===== config.mk =====
export PLATFORM = asap7
export DESIGN_NAME = booth_r4_seq_mult
export DESIGN_NICKNAME = d
export VERILOG_FILES = /design/src/rtl/booth_pkg.sv /design/src/rtl/booth_r4_digit.sv /design/src/rtl/booth_r4_seq_mult.sv
export SDC_FILE = /design/constraint.sdc
export NUM_CORES = 1
export LEC_CHECK = 0
export ABC_CLOCK_PERIOD_IN_PS = 650
export CORE_ASPECT_RATIO = 0.5
export CORE_MARGIN = 1.2
export CORE_UTILIZATION = 43
export CORNER = TC
export DETAILED_ROUTE_END_ITERATION = 8
export DONT_BUFFER_PORTS = 1
export REMOVE_ABC_BUFFERS = 1
export SLEW_MARGIN = 10
export SYNTH_ARGS = -nofsm -noshare
export SYNTH_HDL_FRONTEND = slang
export SYNTH_SLANG_ARGS = --single-unit

===== constraint.sdc =====
# times in ps, capacitances in fF
create_clock -name clk -period 650 [get_ports clk]
set_clock_uncertainty 5 [all_clocks]
set_input_delay 32.5 -clock clk [delete_from_list [all_inputs] [get_ports clk]]
set_output_delay 32.5 -clock clk [all_outputs]
set_load 1 [all_outputs]

===== src/rtl/booth_pkg.sv =====
// Shared types and helpers for the radix-4 Booth sequential multiplier.
package booth_pkg;

   // Controller states
   typedef enum logic [1:0] {
      IDLE,
      RUN,
      DONE
   } state_t;

   // Radix-4 Booth digit values
   typedef enum logic [2:0] {
      ZERO,
      POS1,
      POS2,
      NEG1,
      NEG2
   } digit_t;

   // Number of Booth digits retired for a given operand width
   function automatic int unsigned iter_count(input int unsigned width);
      return width / 2 + 1;
   endfunction

   // Map the overlapping triplet {b[2i+1], b[2i], b[2i-1]} to its digit
   function automatic digit_t decode_triplet(input logic [2:0] triplet);
      digit_t d;
      case (triplet)
         3'b001, 3'b010: d = POS1;
         3'b011:         d = POS2;
         3'b100:         d = NEG2;
         3'b101, 3'b110: d = NEG1;
         default:        d = ZERO;
      endcase
      return d;
   endfunction

endpackage


===== src/rtl/booth_r4_digit.sv =====
// One Booth digit: selects 0, +-a or +-2a from the extended multiplicand.
// Negative digits come out in one's complement with neg_c as the +1 carry,
// so the accumulator adder absorbs the two's-complement increment.
module booth_r4_digit
   import booth_pkg::*;
#(
   parameter int unsigned WIDTH = 8
) (
   input  logic [2:0]       triplet,
   input  logic [WIDTH+1:0] mcand,
   output logic [WIDTH+2:0] pp_c,
   output logic             neg_c
);

   localparam int unsigned PW = WIDTH + 3;

   digit_t          digit;
   logic [PW-1:0]   one_x;
   logic [PW-1:0]   two_x;
   logic [PW-1:0]   mag;

   // Decode the triplet and select the partial-product magnitude and sign
   always_comb begin
      digit = decode_triplet(triplet);
      one_x = {mcand[WIDTH+1], mcand};
      two_x = {mcand, 1'b0};
      mag   = '0;
      neg_c = 1'b0;
      case (digit)
         POS1: mag = one_x;
         POS2: mag = two_x;
         NEG1: begin
            mag   = one_x;
            neg_c = 1'b1;
         end
         NEG2: begin
            mag   = two_x;
            neg_c = 1'b1;
         end
         default: mag = '0;
      endcase
      pp_c = neg_c ? ~mag : mag;
   end

endmodule


===== src/rtl/booth_r4_seq_mult.sv =====
// Iterative radix-4 Booth multiplier: one digit per enabled cycle, exact
// 2*WIDTH-bit signed or unsigned product, start/busy/done handshake.
// WIDTH must be even and at least 4.
module booth_r4_seq_mult
   import booth_pkg::*;
#(
   parameter int unsigned WIDTH = 8
) (
   input  logic               clk,
   input  logic               rst_n,
   input  logic               ena,
   input  logic               start,
   input  logic               signed_mode,
   input  logic [WIDTH-1:0]   a,
   input  logic [WIDTH-1:0]   b,
   output logic               busy,
   output logic               done,
   output logic [2*WIDTH-1:0] product
);

   localparam int unsigned EW   = WIDTH + 2;
   localparam int unsigned PW   = WIDTH + 3;
   localparam int unsigned AW   = 2 * WIDTH + 4;
   localparam int unsigned RW   = 2 * WIDTH;
   localparam int unsigned N    = iter_count(WIDTH);
   localparam int unsigned CW   = $clog2(N + 1);
   localparam logic [CW-1:0] LAST = CW'(N - 1);

   state_t          state;
   logic [EW-1:0]   a_ext;
   logic [EW-1:0]   b_ext;
   logic [EW-1:0]   mcand;
   logic [EW-1:0]   mplier;
   logic            b_prev;
   logic [CW-1:0]   cnt;
   logic [AW-1:0]   acc;
   logic [AW-1:0]   pp_ext;
   logic [AW-1:0]   addend;
   logic [AW-1:0]   carry;
   logic [AW-1:0]   sum;
   logic [AW-1:0]   acc_next;
   logic [PW-1:0]   pp;
   logic            neg;

   // Extend operands to WIDTH+2 bits so unsigned inputs need no special case
   always_comb begin
      a_ext = signed_mode ? {{2{a[WIDTH-1]}}, a} : {2'b00, a};
      b_ext = signed_mode ? {{2{b[WIDTH-1]}}, b} : {2'b00, b};
   end

   booth_r4_digit #(
      .WIDTH (WIDTH)
   ) u_digit (
      .triplet ({mplier[1:0], b_prev}),
      .mcand   (mcand),
      .pp_c    (pp),
      .neg_c   (neg)
   );

   // Add the digit's partial product at the top, then shift right by one digit;
   // after N steps the lowest digit has landed at bit 0 with nothing lost.
   always_comb begin
      pp_ext   = {{(AW - PW){pp[PW-1]}}, pp};
      addend   = pp_ext << (WIDTH + 2);
      carry    = AW'(neg) << (WIDTH + 2);
      sum      = acc + addend + carry;
      acc_next = {{2{sum[AW-1]}}, sum[AW-1:2]};
   end

   // Controller, digit counter, accumulator and registered outputs
   always_ff @(posedge clk or negedge rst_n) begin
      if (!rst_n) begin
         state   <= IDLE;
         busy    <= 1'b0;
         done    <= 1'b0;
         product <= '0;
         mcand   <= '0;
         mplier  <= '0;
         b_prev  <= 1'b0;
         cnt     <= '0;
         acc     <= '0;
      end else if (ena) begin
         case (state)
            IDLE: begin
               done <= 1'b0;
               if (start) begin
                  mcand   <= a_ext;
                  mplier  <= b_ext;
                  b_prev  <= 1'b0;
                  cnt     <= '0;
                  acc     <= '0;
                  product <= '0;
                  busy    <= 1'b1;
                  state   <= RUN;
               end
            end
            RUN: begin
               acc    <= acc_next;
               mplier <= {2'b00, mplier[EW-1:2]};
               b_prev <= mplier[1];
               cnt    <= cnt + CW'(1);
               if (cnt == LAST) begin
                  product <= acc_next[RW-1:0];
                  busy    <= 1'b0;
                  done    <= 1'b1;
                  state   <= DONE;
               end
            end
            DONE: begin
               done  <= 1'b0;
               state <= IDLE;
            end
            default: begin
               busy  <= 1'b0;
               done  <= 1'b0;
               state <= IDLE;
            end
         endcase
      end
   end

endmodule


===== asap7_excerpts/config.mk =====
# Some lines of asap7/config.mk
# The design's config.mk overrides what is set with ?=.
export DONT_USE_CELLS          = *x1p*_ASAP7* *xp*_ASAP7*
export DONT_USE_CELLS          += SDF* ICG*
export MIN_ROUTING_LAYER       ?= M2
export MIN_CLK_ROUTING_LAYER   ?= M4
export MAX_ROUTING_LAYER       ?= M7

===== asap7_excerpts/tech.lef =====
# Some lines of asap7/lef/asap7_tech_1x_201209.lef
LAYER M1
  TYPE ROUTING ;
  DIRECTION VERTICAL ;
  PITCH 0.036 ;
  WIDTH 0.018 ;
END M1
LAYER M2
  TYPE ROUTING ;
  DIRECTION HORIZONTAL ;
  WIDTH 0.018 ;
  PITCH 0.045 0.036 ;
END M2
LAYER M3
  TYPE ROUTING ;
  DIRECTION VERTICAL ;
  PITCH 0.036 ;
  WIDTH 0.018 ;
END M3
LAYER M4
  TYPE ROUTING ;
  DIRECTION HORIZONTAL ;
  PITCH 0.048 ;
  WIDTH 0.024 ;
END M4
LAYER M5
  TYPE ROUTING ;
  DIRECTION VERTICAL ;
  PITCH 0.048 ;
  WIDTH 0.024 ;
END M5
LAYER M6
  TYPE ROUTING ;
  DIRECTION HORIZONTAL ;
  PITCH 0.064 ;
  WIDTH 0.032 ;
END M6
LAYER M7
  TYPE ROUTING ;
  DIRECTION VERTICAL ;
  PITCH 0.064 ;
  WIDTH 0.032 ;
  TYPE ROUTING ;
  DIRECTION VERTICAL ;
END M7
# Some lines of asap7/lef/asap7sc7p5t_28_R_1x_220121a.lef
SITE asap7sc7p5t
  CLASS CORE ;
  SIZE 0.054 BY 0.270 ;
END asap7sc7p5t

===== asap7_excerpts/setRC.tcl =====
# Some lines of asap7/setRC.tcl
# Resistance in kohm and capacitance in fF, per um of wire. Final timing uses extracted values instead.
set_layer_rc -layer M2 -resistance 4.62311E-02 -capacitance 1.84542E-01
set_layer_rc -layer M3 -resistance 3.63251E-02 -capacitance 1.53955E-01
set_layer_rc -layer M4 -resistance 2.03083E-02 -capacitance 1.89434E-01
set_layer_rc -layer M5 -resistance 1.93005E-02 -capacitance 1.71593E-01
set_layer_rc -layer M6 -resistance 1.18619E-02 -capacitance 1.76146E-01
set_layer_rc -layer M7 -resistance 1.25311E-02 -capacitance 1.47030E-01
set_wire_rc -signal -resistance 3.23151E-02 -capacitance 1.73323E-01
set_wire_rc -clock -resistance 5.13971E-02 -capacitance 1.44549E-01

===== asap7_excerpts/cells.lib =====
/* An excerpt, not the whole library; the values are those that the flow read. It holds, for a
   selection of cell families, the type with the most total area after synthesis of run 1. Some
   cells of the worst setup path after layout of run 1 are included. Delay tables are given for some
   arcs of that path. Of an arc's conditions, only those that set its delay on the path are kept.
   The other tables are samples, cut to their first index points. Units and nominal conditions, the
   same in each file, are given once. Everything else is left out. */
/* asap7/lib/NLDM/asap7sc7p5t_AO_RVT_TT_nldm_211120.lib.gz */
library (asap7sc7p5t_AO_RVT_TT_nldm_211120) {
  delay_model : table_lookup;
  capacitive_load_unit (1,ff);
  leakage_power_unit : "1pW";
  time_unit : "1ps";
  voltage_unit : "1V";
  nom_temperature : 25;
  nom_voltage : 0.7;
  operating_conditions (PVT_0P7V_25C) {
    process : 1;
    temperature : 25;
    voltage : 0.7;
  }
  cell (AO21x1_ASAP7_75t_R) {
    area : 0.08748;
    leakage_power () {
      value : 121.333;
    }
    pin (Y) {
      direction : output;
      function : "(A1 * A2) + (B)";
    }
    pin (A1) {
      direction : input;
      capacitance : 0.556025;
    }
    pin (A2) {
      direction : input;
      capacitance : 0.57002;
    }
    pin (B) {
      direction : input;
      capacitance : 0.570737;
    }
  }
}
/* asap7/lib/NLDM/asap7sc7p5t_INVBUF_RVT_TT_nldm_220122.lib.gz */
library (asap7sc7p5t_INVBUF_RVT_TT_nldm_211120) {
  lu_table_template (delay_template_7x7_x1) {
    variable_1 : input_net_transition;
    variable_2 : total_output_net_capacitance;
  }
  cell (INVx1_ASAP7_75t_R) {
    area : 0.04374;
    leakage_power () {
      value : 51.1588;
    }
    pin (Y) {
      direction : output;
      function : "!A";
      timing () {
        related_pin : "A";
        timing_sense : negative_unate;
        timing_type : combinational;
        cell_fall (delay_template_7x7_x1) {
          index_1 ("5, 10, 20, 40, 80, 160, 320");
          index_2 ("0.72, 1.44, 2.88, 5.76, 11.52, 23.04, 46.08");
          values ( \
            "6.00518, 8.39622, 13.0781, 22.4237, 41.1426, 78.379, 153.031", \
            "7.71302, 10.1596, 14.8368, 24.1492, 42.761, 80.0613, 154.617", \
            "10.1061, 13.3743, 18.4017, 27.697, 46.399, 83.5346, 158.105", \
            "13.269, 17.8226, 24.5832, 35.049, 53.655, 90.7296, 165.181", \
            "17.3575, 23.7179, 33.1966, 47.1425, 68.0362, 105.158, 179.514", \
            "22.5185, 31.2389, 44.3655, 63.7283, 92.1292, 134.491, 208.906", \
            "28.6074, 40.4989, 58.5851, 85.3283, 124.678, 182.428, 267.697" \
          );
        }
      }
    }
    pin (A) {
      direction : input;
      capacitance : 0.619928;
    }
  }
}
/* asap7/lib/NLDM/asap7sc7p5t_OA_RVT_TT_nldm_211120.lib.gz */
library (asap7sc7p5t_OA_RVT_TT_nldm_211120) {
  cell (OAI22x1_ASAP7_75t_R) {
    area : 0.1458;
    leakage_power () {
      value : 175.944;
    }
    pin (Y) {
      direction : output;
      function : "(!A1 * !A2) + (!B1 * !B2)";
    }
    pin (A1) {
      direction : input;
      capacitance : 1.07027;
    }
    pin (A2) {
      direction : input;
      capacitance : 1.2082;
    }
    pin (B1) {
      direction : input;
      capacitance : 0.978748;
    }
    pin (B2) {
      direction : input;
      capacitance : 1.12179;
    }
  }
}
/* asap7/lib/NLDM/asap7sc7p5t_SEQ_RVT_TT_nldm_220123.lib */
library (asap7sc7p5t_SEQ_RVT_TT_nldm_220123) {
  power_lut_template (passive_power_template_7x1) {
    variable_1 : input_transition_time;
  }
  cell (DFFASRHQNx1_ASAP7_75t_R) {
    area : 0.37908;
    leakage_power () {
      value : 288.555;
    }
    pin (QN) {
      direction : output;
      function : "IQN";
    }
    pin (CLK) {
      direction : input;
      capacitance : 0.462899;
      internal_power () {
        when : "(!D * !RESETN * !SETN * !QN)";
        rise_power (passive_power_template_7x1) {
          index_1 ("5, 10, 20");
          values ( \
            "0.267014, 0.264108, 0.259228" \
          );
        }
      }
    }
    pin (D) {
      direction : input;
      capacitance : 0.561679;
    }
    pin (RESETN) {
      direction : input;
      capacitance : 0.73979;
    }
    pin (SETN) {
      direction : input;
      capacitance : 1.07945;
    }
    ff (IQN,IQNN) {
      clear : "!SETN";
      clocked_on : "CLK";
      next_state : "!D";
      preset : "!RESETN";
    }
  }
}
/* asap7/lib/NLDM/asap7sc7p5t_SIMPLE_RVT_TT_nldm_211120.lib.gz */
library (asap7sc7p5t_SIMPLE_RVT_TT_nldm_211120) {
  lu_table_template (delay_template_7x7_x1) {
    variable_1 : input_net_transition;
    variable_2 : total_output_net_capacitance;
  }
  cell (OR4x1_ASAP7_75t_R) {
    area : 0.10206;
    pin (Y) {
      direction : output;
      function : "(A) + (B) + (C) + (D)";
      timing () {
        related_pin : "B";
        timing_sense : positive_unate;
        timing_type : combinational;
        cell_fall (delay_template_7x7_x1) {
          index_1 ("5, 10, 20, 40, 80, 160, 320");
          index_2 ("0.72, 1.44, 2.88, 5.76, 11.52, 23.04, 46.08");
          values ( \
            "34.338, 38.4063, 45.0185, 56.0514, 75.7499, 113.464, 188.187", \
            "35.3552, 39.434, 46.0291, 57.0658, 76.7878, 114.492, 189.221", \
            "37.5363, 41.6042, 48.1986, 59.2439, 78.9521, 116.69, 191.4", \
            "42.1769, 46.2311, 52.866, 63.899, 83.5631, 121.275, 196.013", \
            "49.3899, 53.6617, 60.4896, 71.8317, 91.7006, 129.451, 204.191", \
            "60.6361, 65.0833, 72.185, 83.6649, 103.801, 142.077, 216.887", \
            "78.3083, 83.2131, 90.7215, 102.581, 122.955, 161.18, 236.412" \
          );
        }
      }
    }
    pin (A) {
      direction : input;
      capacitance : 0.596175;
    }
    pin (B) {
      direction : input;
      capacitance : 0.551855;
    }
    pin (C) {
      direction : input;
      capacitance : 0.547777;
    }
    pin (D) {
      direction : input;
      capacitance : 0.567232;
    }
  }
  cell (XNOR2x2_ASAP7_75t_R) {
    area : 0.16038;
    pin (Y) {
      direction : output;
      function : "(A * B) + (!A * !B)";
      timing () {
        related_pin : "B";
        timing_sense : negative_unate;
        timing_type : combinational;
        when : "!A";
        cell_fall (delay_template_7x7_x1) {
          index_1 ("5, 10, 20, 40, 80, 160, 320");
          index_2 ("1.44, 2.88, 5.76, 11.52, 23.04, 46.08, 92.16");
          values ( \
            "34.1295, 37.7838, 43.7251, 54.0229, 73.1925, 110.789, 185.707", \
            "35.6131, 39.2336, 45.1802, 55.4651, 74.6497, 112.252, 187.178", \
            "38.2382, 41.883, 47.8217, 58.1077, 77.2829, 114.908, 189.825", \
            "42.1618, 45.8018, 51.7357, 62.0223, 81.1895, 118.785, 193.701", \
            "47.7911, 51.4048, 57.3205, 67.564, 86.7248, 124.338, 199.27", \
            "55.7011, 59.3283, 65.2642, 75.5284, 94.6766, 132.29, 207.137", \
            "66.5066, 70.1011, 76.0546, 86.3914, 105.582, 143.169, 218.006" \
          );
        }
      }
    }
    pin (A) {
      direction : input;
      capacitance : 0.972655;
    }
    pin (B) {
      direction : input;
      capacitance : 0.940348;
    }
  }
}

== Cells and area after synthesis of run 1, for the excerpt's cell types ==
{| class="wikitable"
|+ Instances and area
! library cell !! number !! total area (µm²)
|-
| DFFASRHQNx1 || 58 || 21.987
|-
| OAI22x1 || 17 || 2.479
|-
| AO21x1 || 25 || 2.187
|-
| INVx1 || 50 || 2.187
|-
| XNOR2x2 || 13 || 2.085
|-
| OR4x1 || 2 || 0.204
|-
| other types (31) || 188 || 20.995
|-
| all cells || 353 || 52.124
|}

== Cell delays on the worst setup path of the routed design of run 1 ==
Loads are pin plus wire capacitance. Wire resistance can move a delay away from a plain table lookup.

* Path kind: reg-to-reg
* Launch clock arrival: 61.1 ps

{| class="wikitable"
|+ Arcs
! library cell !! timing arc !! edge in and out !! input wire delay (ps) !! input transition (ps) !! fanout !! output load (fF) !! arc delay (ps)
|-
| DFFASRHQNx1 || CLK to QN || rise to rise || 0.0 || 20.1 || 1 || 0.68 || 56.1
|-
| BUFx3 || A to Y || rise to rise || 0.0 || 18.2 || 23 || 18.07 || 41.6
|-
| INVx1 || A to Y || rise to fall || 1.5 || 60.7 || 9 || 5.52 || 40.0
|-
| AND2x2 || A to Y || fall to fall || 0.4 || 50.4 || 5 || 4.55 || 40.7
|-
| AOI221x1 || A2 to Y || fall to rise || 0.3 || 22.2 || 2 || 1.57 || 23.5
|-
| XNOR2x2 || B to Y || rise to fall || 0.2 || 32.9 || 2 || 1.68 || 41.3
|-
| OR2x2 || B to Y || fall to fall || 0.1 || 13.1 || 1 || 1.54 || 25.3
|-
| FAx1 || CI to CON || fall to rise || 0.1 || 11.5 || 2 || 2.22 || 32.5
|-
| INVx1 || A to Y || rise to fall || 0.1 || 57.1 || 2 || 1.37 || 19.8
|-
| MAJx2 || A to Y || fall to fall || 0.1 || 22.2 || 1 || 0.73 || 29.4
|-
| OA222x2 || A2 to Y || fall to fall || 0.1 || 10.8 || 3 || 2.84 || 33.8
|-
| OR4x1 || B to Y || fall to fall || 0.3 || 19.3 || 2 || 1.56 || 42.0
|-
| AOI211x1 || A2 to Y || fall to rise || 0.1 || 20.2 || 1 || 0.78 || 16.8
|-
| AO221x2 || C to Y || rise to rise || 0.1 || 34.8 || 1 || 0.61 || 28.6
|}

* Arrival time: 535.9 ps
* Data required time: 689.0 ps
* Setup slack: 153.1 ps

==> impl_metrics.yaml, run 1 <==
run_status:
  status: "completed"
yosys:
  yosysWarningCount: 1
  ys.flop_type: "DFFASRHQNx1"
  avgSynthCellArea_um2: 0.148
  synthCells: 353
  ys_ff_latch: 58
  ys_seq_area_share_pct: 42.2
  async_reset_ff_share_pct: 100
  ys_types: 37
  syn_area_um2: 52.1
clocking:
  cts_tree: "built"
  cts.reportedPaths.clkPinSlew_ps: 21
  clk_latency_ps: 62
  cts_sinks: 58
  cts_buffer_depth: 2
  cts_root_buf: "BUFx4"
  ctsResizeCount: 0
  cts_buffers: 9
  ctsHtreeMaxLevel: 3
  cts_setup_buffers: 0
  ctsHoldBuffers: 27
route:
  dr.pass1.iters: 4
  final_antenna_net_count: 0
  initialDrtViolationCount: 158
  wl_m4_um: 93
  drt-vias-per-instance: 7.29
  wl_mm: 1.06
  wire_per_inst_um: 2.12
  wirelength_m2_um: 448
  dr_total_vias: 3653
  drc_errors: 0
  wl_m3_um: 488
floorplan:
  std_cell_rows: 28
  die_w_um: 18.0
  initial_utilization_pct: 44.5
  ios: 39
  die-area_um2: 183
  die_y_um: 10.2
  core-area_um2: 117
final_layout:
  layout_common_cells: "DFFASRHQNx1 (58), TIEHIx1 (58), INVx1 (50)"
  multi_input_area_um2: 26.4
  n_antenna_cell: 0
  nFillCells: 606
  nets: 464
  utilization_pct: 51.1
  regArea_um2: 22.0
  drive_gt1_share_pct: 31.9
  syn_to_final_growth_pct: 14.8
timing:
  slew_violations: 0
  rsz0062_at_grt: "no"
  fin_crit_ps: 497
  tns_ps: 0
  worst_hold_slack_ps: 5.95
  relSlewSlack_pct: 48.3
  fmax_mhz: 2010
  hold_viol: 0
  setup_violations: 0
  fin_crit_sh_pct: 76.4
  worst_pin_slew_ps: 166
  worst_slack_ps: 153
global_routing:
  grt_max_degree: 59
  grt_use_total_pct: 7.34
  grt_pass1_vias: 3331
  grt_pass1_wl_mm: 1.68
  overflow: 0
critical_path:
  path_delay_family: "simple AND/OR/NAND/NOR gates"
  worst_ep_arrival_time_ps: 536
  slowest_stage: "DFFASRHQNx1"
  cp_cell_sequence: "BUFx3, INVx1, AND2x2, AOI221x1, XNOR2x2, OR2x2, FAx1, INVx1, MAJx2, OA222x2, OR4x1, AOI211x1, AO221x2"
  start_kind: "register"
  max_stage_delay_ps: 56
  path_class: "reg2reg"
  critPathRequiredTime_ps: 689
  cp_common_cell: "INVx1"
  end_kind: "register"
  critPathBufInv: 3
  crit_fanout: 23
placement:
  io_buffers: 0
  gp_routability_congestion: 0.559
  pre_cts_slack_ps: 157
  dp_hpwl_um: 795
power_and_ir_drop:
  cellPowerDensity_nw_per_um2: 12200
  leakagePower_nw: 38.8
  peakVddDrop_v: 0.00283
min_path:
  hp-class: "in2reg"
run:
  maxCapViolations: 0
-- sequential cells by signal, summed over array words and instances, names as in the netlist --
register  cells
mcand         9
state         2
busy          1
mplier        9
b_prev        1
done          1
cnt           3
product      16
acc          16
-- routing by layer --
metal  vias up  share of wire [%]  GRT usage, %
M1        1335                  -             -
M2        2066                 42          17.9
M3         212                 46          13.8
M4          40                8.7          2.43
M5           0                3.0          1.62
M6           0                  0             0
M7           -                  0             0
-- final timing paths --
| check | start | end | slack, ps | cells after the start |
|---|---|---|---|---|
| worst max-delay path | mplier[1]$_DFFE_PN0P_ | acc[18]$_DFFE_PN0P_ | 153 | 13 |
| worst min-delay path | b[4] | mplier[4]$_DFFE_PN0P_ | 6 | 4 |
| worst max register to register | mplier[1]$_DFFE_PN0P_ | acc[18]$_DFFE_PN0P_ | 153 | 13 |
| worst min register to register | product[5]$_DFFE_PN0P_ | product[5]$_DFFE_PN0P_ | 52 | 1 |
| max in group asynchronous | rst_n | mplier[8]$_DFFE_PN0P_ | 599 | 4 |
| min in group asynchronous | rst_n | mplier[4]$_DFFE_PN0P_ | 10 | 4 |
-- logic make-up after synthesis --
logic type / synth area share, %
AO/OA/AOI/OAI: 26.4
AND/OR/NAND/NOR: 14.7
buffers and inverters: 7.13
flip-flops: 42.2
XOR/XNOR: 7.69
adder cells (fa/ha/maj): 1.79
other: 0.0839
-- cells in the mapped netlist (all sizes together), types with 5 or more instances --
cell       instances  share of area [%]
AOI21              8                1.8
INV               50                4.2
AO22               5                1.3
OR2                8                1.3
AO21              25                4.2
OAI21             10                2.2
XNOR2             13                4.0
NAND2             21                3.5
BUF               19                2.9
OA211             11                2.5
DFFASRHQN         58                 42
AND3              13                2.2
XOR2              12                3.7
OAI22             17                4.8
AO32              10                2.2
NOR2               9                1.5
OA21               6                1.2
AND2              21                3.5
-- worst min-delay path, stage by stage --
cell	delay (ps)
BUFx2	16
NAND2x1	10
OA211x2	23
AOI21x1	8
-- area by class of cell --
| cell class | count | area share (%) |
|---|---|---|
| repair buffers | 39 | 5.63 |
| tie cells | 58 | 4.24 |
| clock buffers | 12 | 2.51 |
| well taps | 56 | 2.73 |
| flip-flops and latches | 58 | 36.7 |
| clock inverters | 3 | 0.414 |
| multi-input cells | 225 | 44.1 |
| inverters | 50 | 3.65 |
-- through the flow --
stage	std cells	area [um2]	total power, mW
after floorplan	391	53.1	0.582
after global placement	448	54.8	0.629
after detailed placement	449	55.0	0.636
after CTS	491	58.7	0.727
after global routing	501	59.8	0.759
final	501	59.8	0.728
-- report_power, final --
part	leakage [nW]	internal, mW	switching [mW]
Sequential	9.19	0.138	0.0414
Combinational	27.4	0.225	0.238
Clock	2.21	0.0449	0.0403
No activity file was read; power rests on OpenSTA's default activity.
==> run 2: changes to the inputs <==
Settings changed: ABC_CLOCK_PERIOD_IN_PS 650 to 470.
Clock period 650 ps to 470 ps, I/O delays scaled along.
==> impl_metrics.yaml, run 2 (synthesis gave the netlist of run 1 again) <==
run_status:
  status: "completed"
critical_path:
  cp_cell_sequence: "AND2x4, AND2x2, AOI221x1, XNOR2x2, OR2x2, FAx1, INVx1, MAJx2, OA222x2, OR4x1, AOI211x1, AO221x2"
  critPathBufInv: 1
  path_delay_family: "simple AND/OR/NAND/NOR gates"
  worst_ep_arrival_time_ps: 498
  rrSetupSlack_ps: 13
  slowest_stage: "DFFASRHQNx1"
  timing.rr.end: "acc[18]$_DFFE_PN0P_"
  max_stage_delay_ps: 84
  r2r.worst_path.cells: 12
  end_kind: "register"
  start_kind: "register"
  crit_fanout: 6
  path_class: "reg2reg"
  reg2reg_from: "b_prev$_DFFE_PN0P_"
  critPathRequiredTime_ps: 511
final_layout:
  n_antenna_cell: 0
  postLayoutCellArea_um2: 60.9
  final_cells: 521
  drive_gt1_share_pct: 34.8
  syn_to_final_growth_pct: 16.8
  reg.largest.list: "acc: 16 flops, product: 16 flops"
  nFillCells: 620
  nets: 483
  layout_common_cells: "DFFASRHQNx1 (58), TIEHIx1 (58), INVx1 (50)"
min_path:
  hold_start: "signed_mode"
  hp-class: "in2reg"
  whs_path_depth: 4
  hold_end: "mplier[8]$_DFFE_PN0P_"
route:
  wire_per_inst_um: 1.96
  dr_total_vias: 3708
  drc_errors: 0
  wl_mm: 1.02
  initialDrtViolationCount: 81
  dr.pass1.iters: 4
  drt-vias-per-instance: 7.12
  final_antenna_net_count: 0
timing:
  worst_pin_slew_ps: 253
  relSlewSlack_pct: 21.1
  rsz0062_at_grt: "no"
  hold_viol: 0
  setup_violations: 0
  slew_violations: 0
  fmax_mhz: 2190
  fin_crit_ps: 457
  fin_crit_sh_pct: 97.2
clocking:
  ctsHtreeMaxLevel: 3
  cts.reportedPaths.clkPinSlew_ps: 24
  clk_latency_ps: 63
  cts_root_buf: "BUFx4"
  cts_buffer_depth: 2
  cts_buffers: 9
  cts_tree: "built"
  cts_sinks: 58
global_routing:
  overflow: 0
  grt_pass1_wl_mm: 1.65
  grt_max_degree: 59
  grt_pass1_vias: 3393
  grt_use_total_pct: 7.12
floorplan:
  core-area_um2: 117
  die-area_um2: 183
  std_cell_rows: 28
  die_w_um: 18.0
  ios: 39
  initial_utilization_pct: 44.5
  die_y_um: 10.2
run:
  maxCapViolations: 0
power_and_ir_drop:
  leakagePower_nw: 40.1
  power_mw: 1.02
  peakVddDrop_v: 0.00408
  cellPowerDensity_nw_per_um2: 16800
placement:
  place_inst: 460
  gp_routability_congestion: 0.558
  dp_hpwl_um: 746
  placed_area_um2: 56.0
  io_buffers: 0
run 2: cell count changes in the layout (fill, tap and decap cells not counted), moves of 2 or more:
cell / delta
BUFx2: +9
BUFx3: +11
INVx5: +4
BUFx10: -2
run 2: worst max path at each step:
stage	end	cells past startpoint	start	slack (ps)
floorplan	acc[18]$_DFFE_PN0P_	12	mplier[1]$_DFFE_PN0P_	-53
global placement	acc[16]$_DFFE_PN0P_	12	mplier[0]$_DFFE_PN0P_	16
detailed placement	acc[16]$_DFFE_PN0P_	12	mplier[0]$_DFFE_PN0P_	7
CTS	acc[18]$_DFFE_PN0P_	12	mplier[0]$_DFFE_PN0P_	8
global route	acc[18]$_DFFE_PN0P_	12	b_prev$_DFFE_PN0P_	0.2
finish	acc[18]$_DFFE_PN0P_	12	b_prev$_DFFE_PN0P_	13
run 2: cell type report:
class / instances / area, um2 / share of cell area [%]
inverter: 50 / 2.19 / 3.59
timing repair buffer: 58 / 4.55 / 7.47
clock inverter: 7 / 0.656 / 1.08
sequential: 58 / 22.0 / 36.1
clock buffer: 9 / 0.919 / 1.51
multi-input combinational: 225 / 26.4 / 43.4
tie: 58 / 2.54 / 4.17
tap: 56 / 1.63 / 2.68
run 2: per-layer routing:
metal  global-route usage (%)  routed length, um  vias up  part of all wire, %
M7                          0                  0        -                    0
M4                       2.09                 86       40                  8.4
M1                          -                  -     1374                    -
M5                       1.78                 31        0                  3.0
M2                       16.7                416     2101                   41
M3                       14.1                486      193                   48
M6                          0                  0        0                    0
run 2: what timing repair did:
action	4_1_cts	5_1_grt
hold buffers	42	2
setup buffers	0	1
resized for setup	0	1
setup endpoints to repair	0	3
endpoints found under the hold margin	81	2
run 2: worst register-to-register path, stage by stage, from the launching register on:
cell and delay (ps):
DFFASRHQNx1 84, AND2x4 37, AND2x2 22, AOI221x1 22, XNOR2x2 41, OR2x2 26, FAx1 34, INVx1 19
MAJx2 29, OA222x2 34, OR4x1 43, AOI211x1 16, AO221x2 28
run 2: report_power, final:
part           internal, mW  leakage, nW  switching (mW)  total (mW)
logic                 0.335         29.0           0.330       0.665
clock network        0.0427         1.87          0.0659       0.109
registers             0.191         9.19          0.0563       0.247
total                 0.569         40.1           0.452        1.02
run 2: through the flow:
stage	TNS [ps]	setup slack, ps	hold WS (ps)	utilization, %
final	0	13.1	2.49	52.0
after global routing	0	0.224	0.610	52.0
after CTS	0	7.96	0.121	51.7
after detailed placement	0	7.26	-1.57	47.8
after global placement	0	15.7	-1.49	47.5
after floorplan	-388	-52.7	-2.66	-
